## config.mk

```make
export PLATFORM = asap7
export DESIGN_NAME = laser_frame_scheduler
export DESIGN_NICKNAME = d
export VERILOG_FILES = /design/src/rtl/laser_frame_scheduler.sv
export SDC_FILE = /design/constraint.sdc
export NUM_CORES = 1
export LEC_CHECK = 0
export BUFFER_PORTS_ARGS = -buffer_cell BUFx4_ASAP7_75t_R
export CAP_MARGIN = 20
export CORE_MARGIN = 1
export CORE_UTILIZATION = 54
export CORNER = BC
export DETAILED_ROUTE_END_ITERATION = 8
export GPL_TIMING_DRIVEN = 1
export PLACE_DENSITY = 0.81
export REMOVE_ABC_BUFFERS = 1
export SYNTH_ARGS = -nofsm -noshare
export SYNTH_HDL_FRONTEND = slang
export SYNTH_SLANG_ARGS = --single-unit
export TNS_END_PERCENT = 50
```

## constraint.sdc

```tcl
# times in ps, capacitances in fF
create_clock -name CLK -period 430 [get_ports CLK]
set_input_delay 107.5 -clock CLK [delete_from_list [all_inputs] [get_ports CLK]]
set_output_delay 107.5 -clock CLK [all_outputs]
set_load 5 [all_outputs]
```

## src/rtl/laser_frame_scheduler.sv

```systemverilog
// Two-laser frame scheduler for the two-colour miniscope.
// Synchronises camera V_SYNC, assigns each accepted frame to a laser and
// drives that laser's SYNC output for ON_TIME cycles after DELAY cycles.
module laser_frame_scheduler #(
  parameter int unsigned CNT_W       = 24,
  parameter int unsigned SYNC_STAGES = 2,
  parameter int unsigned FCNT_W      = 16
) (
  input  logic              CLK,
  input  logic              RST,
  input  logic              V_SYNC,
  input  logic              ENABLE,
  input  logic [1:0]        MODE,
  input  logic [CNT_W-1:0]  DELAY,
  input  logic [CNT_W-1:0]  ON_TIME,
  output logic              SYNC_0,
  output logic              SYNC_1,
  output logic              FRAME_TAG,
  output logic [FCNT_W-1:0] FRAME_CNT,
  output logic              BUSY,
  output logic              OVERRUN
);

  typedef enum logic [1:0] {
    S_IDLE  = 2'd0,
    S_DELAY = 2'd1,
    S_ON    = 2'd2
  } state_t;

  state_t                r_state;
  logic [SYNC_STAGES-1:0] r_sync;
  logic                  r_sync_d;
  logic [CNT_W-1:0]      r_cnt;
  logic [CNT_W-1:0]      r_on_sh;
  logic                  r_sel_sh;

  logic w_fs;
  logic w_accept;
  logic w_new_tag;
  logic w_null;
  logic w_sel;

  // V_SYNC synchroniser chain plus edge-detect flop
  always_ff @(posedge CLK) begin
    if (RST) begin
      r_sync   <= '0;
      r_sync_d <= 1'b0;
    end else begin
      r_sync   <= {r_sync[SYNC_STAGES-2:0], V_SYNC};
      r_sync_d <= r_sync[SYNC_STAGES-1];
    end
  end

  // Frame-start pulse and per-frame laser selection
  always_comb begin
    w_fs      = r_sync[SYNC_STAGES-1] & ~r_sync_d;
    w_accept  = w_fs & ENABLE;
    w_new_tag = ~FRAME_TAG;
    w_null    = (MODE == 2'd3) || (ON_TIME == '0);
    // mode 1 -> laser 0, mode 2 -> laser 1, mode 0 -> follows the new tag
    w_sel     = (MODE == 2'd0) ? w_new_tag : MODE[1];
  end

  // Scheduler FSM with registered laser, tag, count, busy and overrun outputs
  always_ff @(posedge CLK) begin
    if (RST) begin
      r_state   <= S_IDLE;
      r_cnt     <= '0;
      r_on_sh   <= '0;
      r_sel_sh  <= 1'b0;
      SYNC_0    <= 1'b0;
      SYNC_1    <= 1'b0;
      FRAME_TAG <= 1'b1;
      FRAME_CNT <= '0;
      BUSY      <= 1'b0;
      OVERRUN   <= 1'b0;
    end else begin
      OVERRUN <= 1'b0;
      if (!ENABLE) begin
        r_state <= S_IDLE;
        SYNC_0  <= 1'b0;
        SYNC_1  <= 1'b0;
        BUSY    <= 1'b0;
      end else if (w_accept) begin
        FRAME_TAG <= w_new_tag;
        FRAME_CNT <= FRAME_CNT + FCNT_W'(1);
        r_on_sh   <= ON_TIME;
        r_sel_sh  <= w_sel;
        SYNC_0    <= 1'b0;
        SYNC_1    <= 1'b0;
        if (w_null) begin
          r_state <= S_IDLE;
          BUSY    <= 1'b0;
          OVERRUN <= (r_state != S_IDLE);
        end else if (r_state != S_IDLE) begin
          // Abort: one forced both-low cycle, then the full new delay,
          // so the counter is loaded with DELAY rather than DELAY-1.
          OVERRUN <= 1'b1;
          r_state <= S_DELAY;
          r_cnt   <= DELAY;
          BUSY    <= 1'b1;
        end else if (DELAY != '0) begin
          r_state <= S_DELAY;
          r_cnt   <= DELAY - CNT_W'(1);
          BUSY    <= 1'b1;
        end else begin
          r_state <= S_ON;
          r_cnt   <= ON_TIME - CNT_W'(1);
          SYNC_0  <= ~w_sel;
          SYNC_1  <= w_sel;
          BUSY    <= 1'b1;
        end
      end else begin
        case (r_state)
          S_DELAY: begin
            if (r_cnt == '0) begin
              r_state <= S_ON;
              r_cnt   <= r_on_sh - CNT_W'(1);
              SYNC_0  <= ~r_sel_sh;
              SYNC_1  <= r_sel_sh;
            end else begin
              r_cnt <= r_cnt - CNT_W'(1);
            end
          end
          S_ON: begin
            if (r_cnt == '0) begin
              r_state <= S_IDLE;
              SYNC_0  <= 1'b0;
              SYNC_1  <= 1'b0;
              BUSY    <= 1'b0;
            end else begin
              r_cnt <= r_cnt - CNT_W'(1);
            end
          end
          default: begin
            r_state <= S_IDLE;
          end
        endcase
      end
    end
  end

endmodule

```

==> metrics, run 1 <==
status complete, no violations; CTS tree done; CP max FO 19; Seq/Total Area, Yosys 26.25%; first-pass GRT wire length 2975 µm; Async S/R FF share, synth 0%; Max Cap Viol 0; Synth area leaders DFFHQNx1 (26%), OA211x2 (8.8%), XNOR2x2 (8.7%); Hold Buf Count CTS 0; vias in the first global route 6,043; Layout Cell Area excl Fill 93.53 µm²; diode count 0; I/O pins 75; core footprint 150.2 µm²; CTS Buf Count 9; clock sink total 75; layout cell share with drive strength beyond 1 41.03%; Remaining DRCs 0; unrepaired setup endpoints after global routing no; clock root cell BUFx4; PortBufs 74; Slew @ Worst Pin 130.2 ps; hpwl dp 1431 µm; DR vias/cell 8.167; fin crit period 339.2 ps; area growth from synthesis to layout 12.27%; CP peak stage delay 50 ps; DR WL M4 222 µm; Worst IR Drop VDD 2.248 mV; die area 207.9 µm²; pin count of the biggest net entering global routing 86; WL M3 892 µm; Hold Crit Class register to register; First-pass DRT Iterations 4; fin crit share 78.89%; clk_skew 3.505 ps; post-CTS setup buffer count 0; Placer Congestion 0.5680; Post-Syn Instances 674; Main synth FF type DFFHQNx1; CTS-repair resized insts 0; cell with the largest stage delay on the worst path OAI21x1; cell taking the most area after synthesis DFFHQNx1; Synth Area per Inst 0.1236 µm²; CTS H-tree depth 3; initial core utilization 55.45%; Final Power 786.6 µW; routed length on M2 704 µm; initial DRC count 218; CP arrival 380 ps; Worst EP required 470 ps; Hold Vio Cnt, Final 0; post-synth top area share 26.25%; clock buffer depth 2; R2R cell count 8; worst path cell trace BUFx4, OR5x1, OR5x1, OA211x2, OA22x2, OAI21x1, BUFx3, AO21x1, OA211x2; routed wire length 1871 µm; most instantiated library cell after synthesis DFFHQNx1; Total GRT Usage 11.03%; relative slew slack 59.33%; clock transition at the registers of the reported paths 20 ps; post-DR wirelength/cell 2.265 µm; leading cell types by count after synthesis DFFHQNx1 (75), OA211x2 (63), NAND2x1 (62), AO21x1 (50), INVx1 (48); hold depth 1; Max Slew Vio Count 0; Skew-Pair Late Insertion Delay 49 ps; Rows 45; Pwr Density 8410 nW/µm²; Die W 14.42 µm; Fillers 793; Layout Nets 785; P_leak 0.06354 µW; CP Launch Type input pin; Chip Height 14.42 µm; WS Path Type input pin to register; mapped cell area 83.31 µm²; Yosys reg bits 75; Routed Antenna Nets 0; Max Fclk 2.948 GHz; Post-DP Area 91.62 µm²; via count 6,746; Distinct cells, synth 32; GRT overflow 0; Worst R2R Setup Slack 108 ps; warnings from Yosys 1; # setup viols final 0; nature of the critical path endpoint register
-- registers in the layout, summed over array words and instances (netlist names) --
signal     cells
SYNC_0         1
SYNC_1         1
r_on_sh       24
FRAME_CNT     16
r_sync_d       1
BUSY           1
r_cnt         24
OVERRUN        1
r_state        2
r_sync         2
r_sel_sh       1
FRAME_TAG      1
-- routing by layer --
metal | vias to the layer above | share of wire [%] | track usage [%]
M1 | 2571 | - | -
M2 | 3614 | 38 | 25.90
M3 | 511 | 48 | 21.61
M4 | 50 | 12 | 3.145
M5 | 0 | 2.7 | 2.902
M6 | 0 | 0 | 0
M7 | - | 0 | 0
-- stage by stage --
step	instances	hold WS [ps]	setup TNS, ps	utilization (%)	setup WS (ps)
global route	826	35.27	0	62.25	89.30
finish	826	33.98	0	62.25	90.77
global placement	810	33.75	0	60.98	41.53
floorplan	639	32.41	-798.7	-	-56.34
CTS	826	34.36	0	62.25	96.58
detailed placement	810	34.26	0	60.98	39.79
-- area by class of cell --
class                           instances  area (µm²)  area share (%)
Clock buffer                           10       1.356           1.450
Clock inverter                          6      0.5540          0.5924
Inverter                               48       2.100           2.245
Multi-Input combinational cell        516       56.80           60.73
Sequential cell                        75       21.87           23.38
Tap cell                               90       2.624           2.806
Timing Repair Buffer                   81       8.223           8.792
-- worst max-delay path: cells and delay by family --
kind	cells	cell delay (ps)
buf+inv	2	51
simple gates	2	75
compound gates	5	139
-- report_power, final --
group	internal (µW)	switching, µW
clock	90.9	111
combinational	180	124
sequential	271	9.29
total	542	245
-- path summary, 6_finish.rpt --
path | from | endpoint
max | ON_TIME[4] | r_cnt[18]
min | r_sync[0] | r_sync[1]
max reg2reg | r_cnt[0] | r_cnt[18]
min reg2reg | r_sync[0] | r_sync[1]
-- placed cells by master, fill, tap and decap left out, types with 5 or more instances in the layout --
cell type	instances
BUFx3	6
OR3x1	27
AO221x1	5
OR5x1	5
AND2x2	33
OA211x2	63
OR4x1	22
XNOR2x2	45
AND5x1	10
OR2x2	19
DFFHQNx1	75
AOI21x1	17
AND3x1	36
INVx1	48
AO32x1	8
NOR2x1	15
AOI211x1	6
NAND3x1	5
XOR2x2	11
AND4x1	22
AO21x1	50
OA21x2	22
NAND2x1	62
BUFx4	83
OAI21x1	11
-- kinds of logic after synthesis --
group                     Yosys count  share of synthesized area (%)
and+or+nand+nor                   262                          29.66
AOI/OAI and AO/OA                 197                          27.51
buffers and inverters              83                          5.583
DFF                                75                          26.25
xor gates and xnor gates           57                          10.99
Power figures use the tool's default switching activity.
==> run 2, diff against run 1 <==
Settings changed: ABC_AREA set to 1, PLACE_DENSITY 0.81 to 0.84.
Clock period 430 ps to 305 ps, I/O delays scaled along.
==> metrics, run 2 <==
Pint 701.0 µW; Placer Congestion 0.6111; Synth area leaders DFFHQNx1 (24%), AOI21x1 (13%), NAND2x1 (8.6%); vias in the first global route 6,886; Max Cap Viol 0; clock transition at the registers of the reported paths 23 ps; CTS H-tree depth 3; fin crit share 98.58%; CP Launch Type register; clock sink total 75; Regs by FF count r_cnt: 24 flops, r_on_sh: 24 flops, FRAME_CNT: 16 flops; routed length on M2 744 µm; CP arrival 342 ps; first-pass GRT wire length 3294 µm; status complete, no violations; clock buffer depth 2; CTS tree done; hpwl dp 1664 µm; CP max FO 27; Slew @ Worst Pin 86.00 ps; Max Fclk 3.326 GHz; initial core utilization 54.69%; Yosys reg bits 75; nature of the critical path endpoint register; Skew-Pair Late Insertion Delay 51 ps; initial DRC count 99; Post-DP Area 107.6 µm²; Placed Cells 1,037; most instantiated library cell after synthesis INVx1; core footprint 168.7 µm²; Hold Vio Cnt, Final 0; Worst IR Drop VDD 4.806 mV; sw frac 39.73%; layout cell share with drive strength beyond 1 31.46%; Chip Height 15.07 µm; Distinct cells, synth 32; Fillers 915; part of the power in the clock network 23.9%; Layout Nets 1,009; First-pass DRT Iterations 4; warnings from Yosys 1; clk_skew 4.300 ps; clock root cell BUFx4; # setup viols final 0; die area 227.1 µm²; cell taking the most area after synthesis DFFHQNx1; DR vias/cell 7.001; critical path startpoint r_cnt[8]; Layout Cell Area excl Fill 110.4 µm²; P_leak 0.07240 µW; post-synth top area share 23.71%; DR WL M4 226 µm; pin count of the biggest net entering global routing 39; PortBufs 74; Die W 15.07 µm; routed wire length 2058 µm; Async S/R FF share, synth 0%; leading cell types by count after synthesis INVx1 (118), AOI21x1 (99), NAND2x1 (91), NOR2x1 (86), DFFHQNx1 (75); Synth Area per Inst 0.1128 µm²; Flop pwr share 33.8%; Rows 48; via count 7,393; post-DR wirelength/cell 1.949 µm; mapped cell area 92.25 µm²; switching power 462.1 µW; Hold Crit Class register to register; Worst EP required 346 ps; most common cell after layout, fill and taps aside INVx1; commonest cells after routing, fill and taps aside INVx1 (117), AOI21x1 (99), NAND2x1 (91), NOR2x1 (86), BUFx4 (83); Seq/Total Area, Yosys 23.71%; Max Slew Vio Count 0; GRT overflow 0; Hold Path Origin r_sync[0]; Hold Buf Count CTS 0; R2R Path Start r_cnt[8]; logic gate share of total power 42.3%; I/O pins 75; fin crit period 300.7 ps; relative slew slack 73.12%; Routed Antenna Nets 0; WS Path Type register to register; diode count 0; Post-Syn Instances 818; Pwr Density 10,540 nW/µm²; Remaining DRCs 0; WL M3 1027 µm; unrepaired setup endpoints after global routing yes; CTS Buf Count 9; Total GRT Usage 11.27%; Main synth FF type DFFHQNx1; post-route insts no fill 1,056; area growth from synthesis to layout 19.65%
[run 2: cell count changes after synthesis, moves of 14 or more]
cell and delta:
AOI21x1 +82, NOR2x1 +71, INVx1 +70, OA211x2 -59
XNOR2x2 -41, OAI21x1 +30, NAND2x1 +29, OA21x2 +29
OR3x1 -26, AO21x1 +21, XOR2x2 +16, AND4x1 -15
AND2x2 -14
[run 2: cell type report]
class	count	area, µm²	share of cell area, %
clock buffer	9	0.9185	0.8322
clock inverter	7	1.487	1.347
inverter	119	5.234	4.742
multi-input combinational	593	62.65	56.76
sequential	75	21.88	19.83
tap	96	2.799	2.536
timing repair buffer	157	15.40	13.95
[run 2: what timing repair did]
action                                  CTS  global route
setup buffers                             0             3
endpoints found under the setup margin    0            15
resized for setup                         0             2
[run 2: worst paths after layout]
path | cells after the start | to | slack [ps]
max reg2reg | 15 | r_cnt[7] | 4
min reg2reg | 1 | r_sync[1] | 34
max | 15 | r_cnt[7] | 4
min | 1 | r_sync[1] | 34
[run 2: cells by family after synthesis]
kind of cell    Yosys count  synth area share (%)
flops                    75                 23.71
xor+xnor                 31                 5.390
simple gates            291                 31.15
compound gates          271                 31.37
buf+inv                 150                 8.377
[run 2: critical path, stage by stage, from the launching register on]
cell	delay [ps]
DFFHQNx2	51
NAND2x2	18
NOR2x2	14
NAND2x2	14
NOR2x2	15
NAND3x2	16
NOR2x2	13
NAND2x2	13
NOR2x2	12
NAND2x2	13
NAND2x2	14
NAND2x2	12
OAI21x1	13
BUFx10	25
AO21x1	24
AOI21x1	9
[run 2: metrics by stage]
stage / hold slack [ps] / setup slack [ps] / util, % / power, µW / setup TNS [ps]
final: 33.93 / 4.316 / 65.44 / 1163 / 0
after floorplan: 32.41 / -381.5 / - / 790.3 / -14343
after global placement: 33.03 / -12.01 / 63.81 / 894.6 / -98.47
after global routing: 33.95 / -5.841 / 65.44 / 1196 / -32.91
after detailed placement: 33.58 / -13.78 / 63.81 / 898.3 / -128.5
after CTS: 33.96 / 8.457 / 65.24 / 1163 / 0
[run 2: layer usage]
layer,part of all wire (%),GRT usage [%],vias up
M1,-,-,2958
M2,36,25.80,3915
M3,50,23.29,455
M4,11,2.349,65
M5,2.9,3.007,0
M6,0,0,0
M7,0,0,-
[run 2: power groups by stage]
stage	logic [µW]	registers (µW)	clock network, µW
5_1_grt	513	394	289
3_5_place_dp	490	408	0
6_report	492	393	278
2_1_floorplan	383	408	0
4_1_cts	492	393	278
3_3_place_gp	487	408	0
==> run 3, diff against run 2 <==
Settings changed: ABC_AREA 1 to not set, CTS_CLUSTER_DIAMETER set to 15.
==> metrics, run 3 (synthesized netlist as in run 1, its figures left out) <==
WL M3 972 µm; Max Fclk 3.450 GHz; CTS Buf Count 9; clock sink total 75; fin crit period 289.8 ps; DR vias/cell 7.767; part of the power in the clock network 27.9%; Worst R2R Setup Slack 15 ps; Routed Antenna Nets 0; initial DRC count 167; fin crit share 95.03%; area growth from synthesis to layout 21.74%; # setup viols final 0; Flop pwr share 33.6%; CTS tree done; WS Path Type register to register; sw frac 28.61%; CP Launch Type register; switching power 335.5 µW; unrepaired setup endpoints after global routing no; initial core utilization 55.45%; Hold Buf Count CTS 0; clock transition at the registers of the reported paths 19 ps; cell with the largest stage delay on the worst path DFFHQNx1; R2R cell count 8; Pwr Density 11,560 nW/µm²; pin count of the biggest net entering global routing 26; reg2reg end r_cnt[19]; Max Slew Vio Count 0; DR WL M4 247 µm; Worst IR Drop VDD 3.831 mV; worst path cell trace AND4x1, AND5x1, AND4x1, AND4x1, NAND2x1, OA211x2, OR4x1, OA211x2; Placed Cells 889; PortBufs 74; most common cell after layout, fill and taps aside BUFx4; Layout Nets 864; DR top layer M5; P_leak 0.07344 µW; Die W 14.42 µm; hold depth 1; Max Cap Viol 0; R2R Path Start r_cnt[3]; Placer Congestion 0.5919; relative slew slack 76.24%; vias in the first global route 6,612; routed wire length 1972 µm; CTS-repair resized insts 0; post-DR wirelength/cell 2.181 µm; clock buffer depth 2; routed length on M2 689 µm; GRT overflow 0; Util after Layout 67.50%; CP max FO 7; clock root cell BUFx4; die area 207.9 µm²; Hold Path Origin r_sync[0]; Pint 837.2 µW; Total GRT Usage 11.69%; diode count 0; Hold EP r_sync[1]; CP arrival 337 ps; core footprint 150.2 µm²; CTS H-tree depth 3; Regs by FF count r_cnt: 24 flops, r_on_sh: 24 flops, FRAME_CNT: 16 flops; status complete, no violations; Chip Height 14.42 µm; Rows 45; post-CTS setup buffer count 0; most used cell, CP AND4x1; Slew @ Worst Pin 76.02 ps; post-route insts no fill 904; CP delay by family, top simple AND/OR/NAND/NOR gates; hpwl dp 1598 µm; I/O pins 75; First-pass DRT Iterations 4; first-pass GRT wire length 3175 µm; Skew-Pair Late Insertion Delay 49 ps; clk_skew 3.168 ps; Hold Vio Cnt, Final 0; layout cell share with drive strength beyond 1 46.68%; CP peak stage delay 48 ps; via count 7,021; commonest cells after routing, fill and taps aside BUFx4 (83), DFFHQNx1 (75), BUFx3 (75), OA211x2 (63), NAND2x1 (62); Hold Crit Class register to register; logic gate share of total power 38.5%; Remaining DRCs 0; nature of the critical path endpoint register; Crit path buffers/inverters 0; Worst EP required 352 ps
-- run 3: layer usage --
metal / global-route usage (%) / vias up
M3: 23.27 / 523
M1: - / 2728
M7: 0 / -
M4: 3.372 / 57
M2: 26.64 / 3713
M5: 3.454 / 0
M6: 0 / 0
-- run 3: how the worst max path moves through the flow --
stage               from        end  slack (ps)  cells after the start
2_1_floorplan     ENABLE  r_cnt[19]        -150                      6
5_1_grt         r_cnt[3]  r_cnt[19]          11                      8
4_1_cts         r_cnt[3]  r_cnt[19]          18                      8
3_5_place_dp   DELAY[20]  r_cnt[21]          -8                     11
3_3_place_gp   DELAY[20]  r_cnt[21]          -5                     11
6_report        r_cnt[3]  r_cnt[19]          15                      8
-- run 3: power groups by stage --
stage | registers, µW | clock network [µW] | logic (µW)
after floorplan | 408 | 0 | 353
after global placement | 408 | 0 | 440
after detailed placement | 408 | 0 | 446
after CTS | 394 | 329 | 448
after global routing | 394 | 340 | 465
final | 394 | 328 | 451
-- run 3: cell type report --
class	instances	area [µm²]
Timing Repair Buffer	160	15.72
Multi-Input combinational cell	516	56.80
Clock buffer	12	2.027
Sequential cell	75	21.87
Fill cell	752	48.83
Tap cell	90	2.624
Clock inverter	3	0.2770
Inverter	48	2.100
-- run 3: worst reg2reg max path, delay by kind of cell, from the launching register on --
family	cells	stage delay, ps
AO/OA/AOI/OAI	2	53
flip-flops	1	48
AND/OR/NAND/NOR	6	188
-- run 3: metrics by stage --
step | total power (µW) | cell area (µm²) | hold WS (ps) | TNS [ps] | worst slack (ps)
final | 1173 | 101.4 | 34.45 | 0 | 15.16
after global routing | 1199 | 101.4 | 35.69 | 0 | 10.51
after CTS | 1171 | 101.4 | 34.58 | 0 | 17.56
after detailed placement | 853.6 | 99.11 | 34.82 | -44.19 | -7.622
after global placement | 847.8 | 99.11 | 33.27 | -13.67 | -5.007
after floorplan | 761.2 | 80.76 | 32.41 | -3888 | -150.1
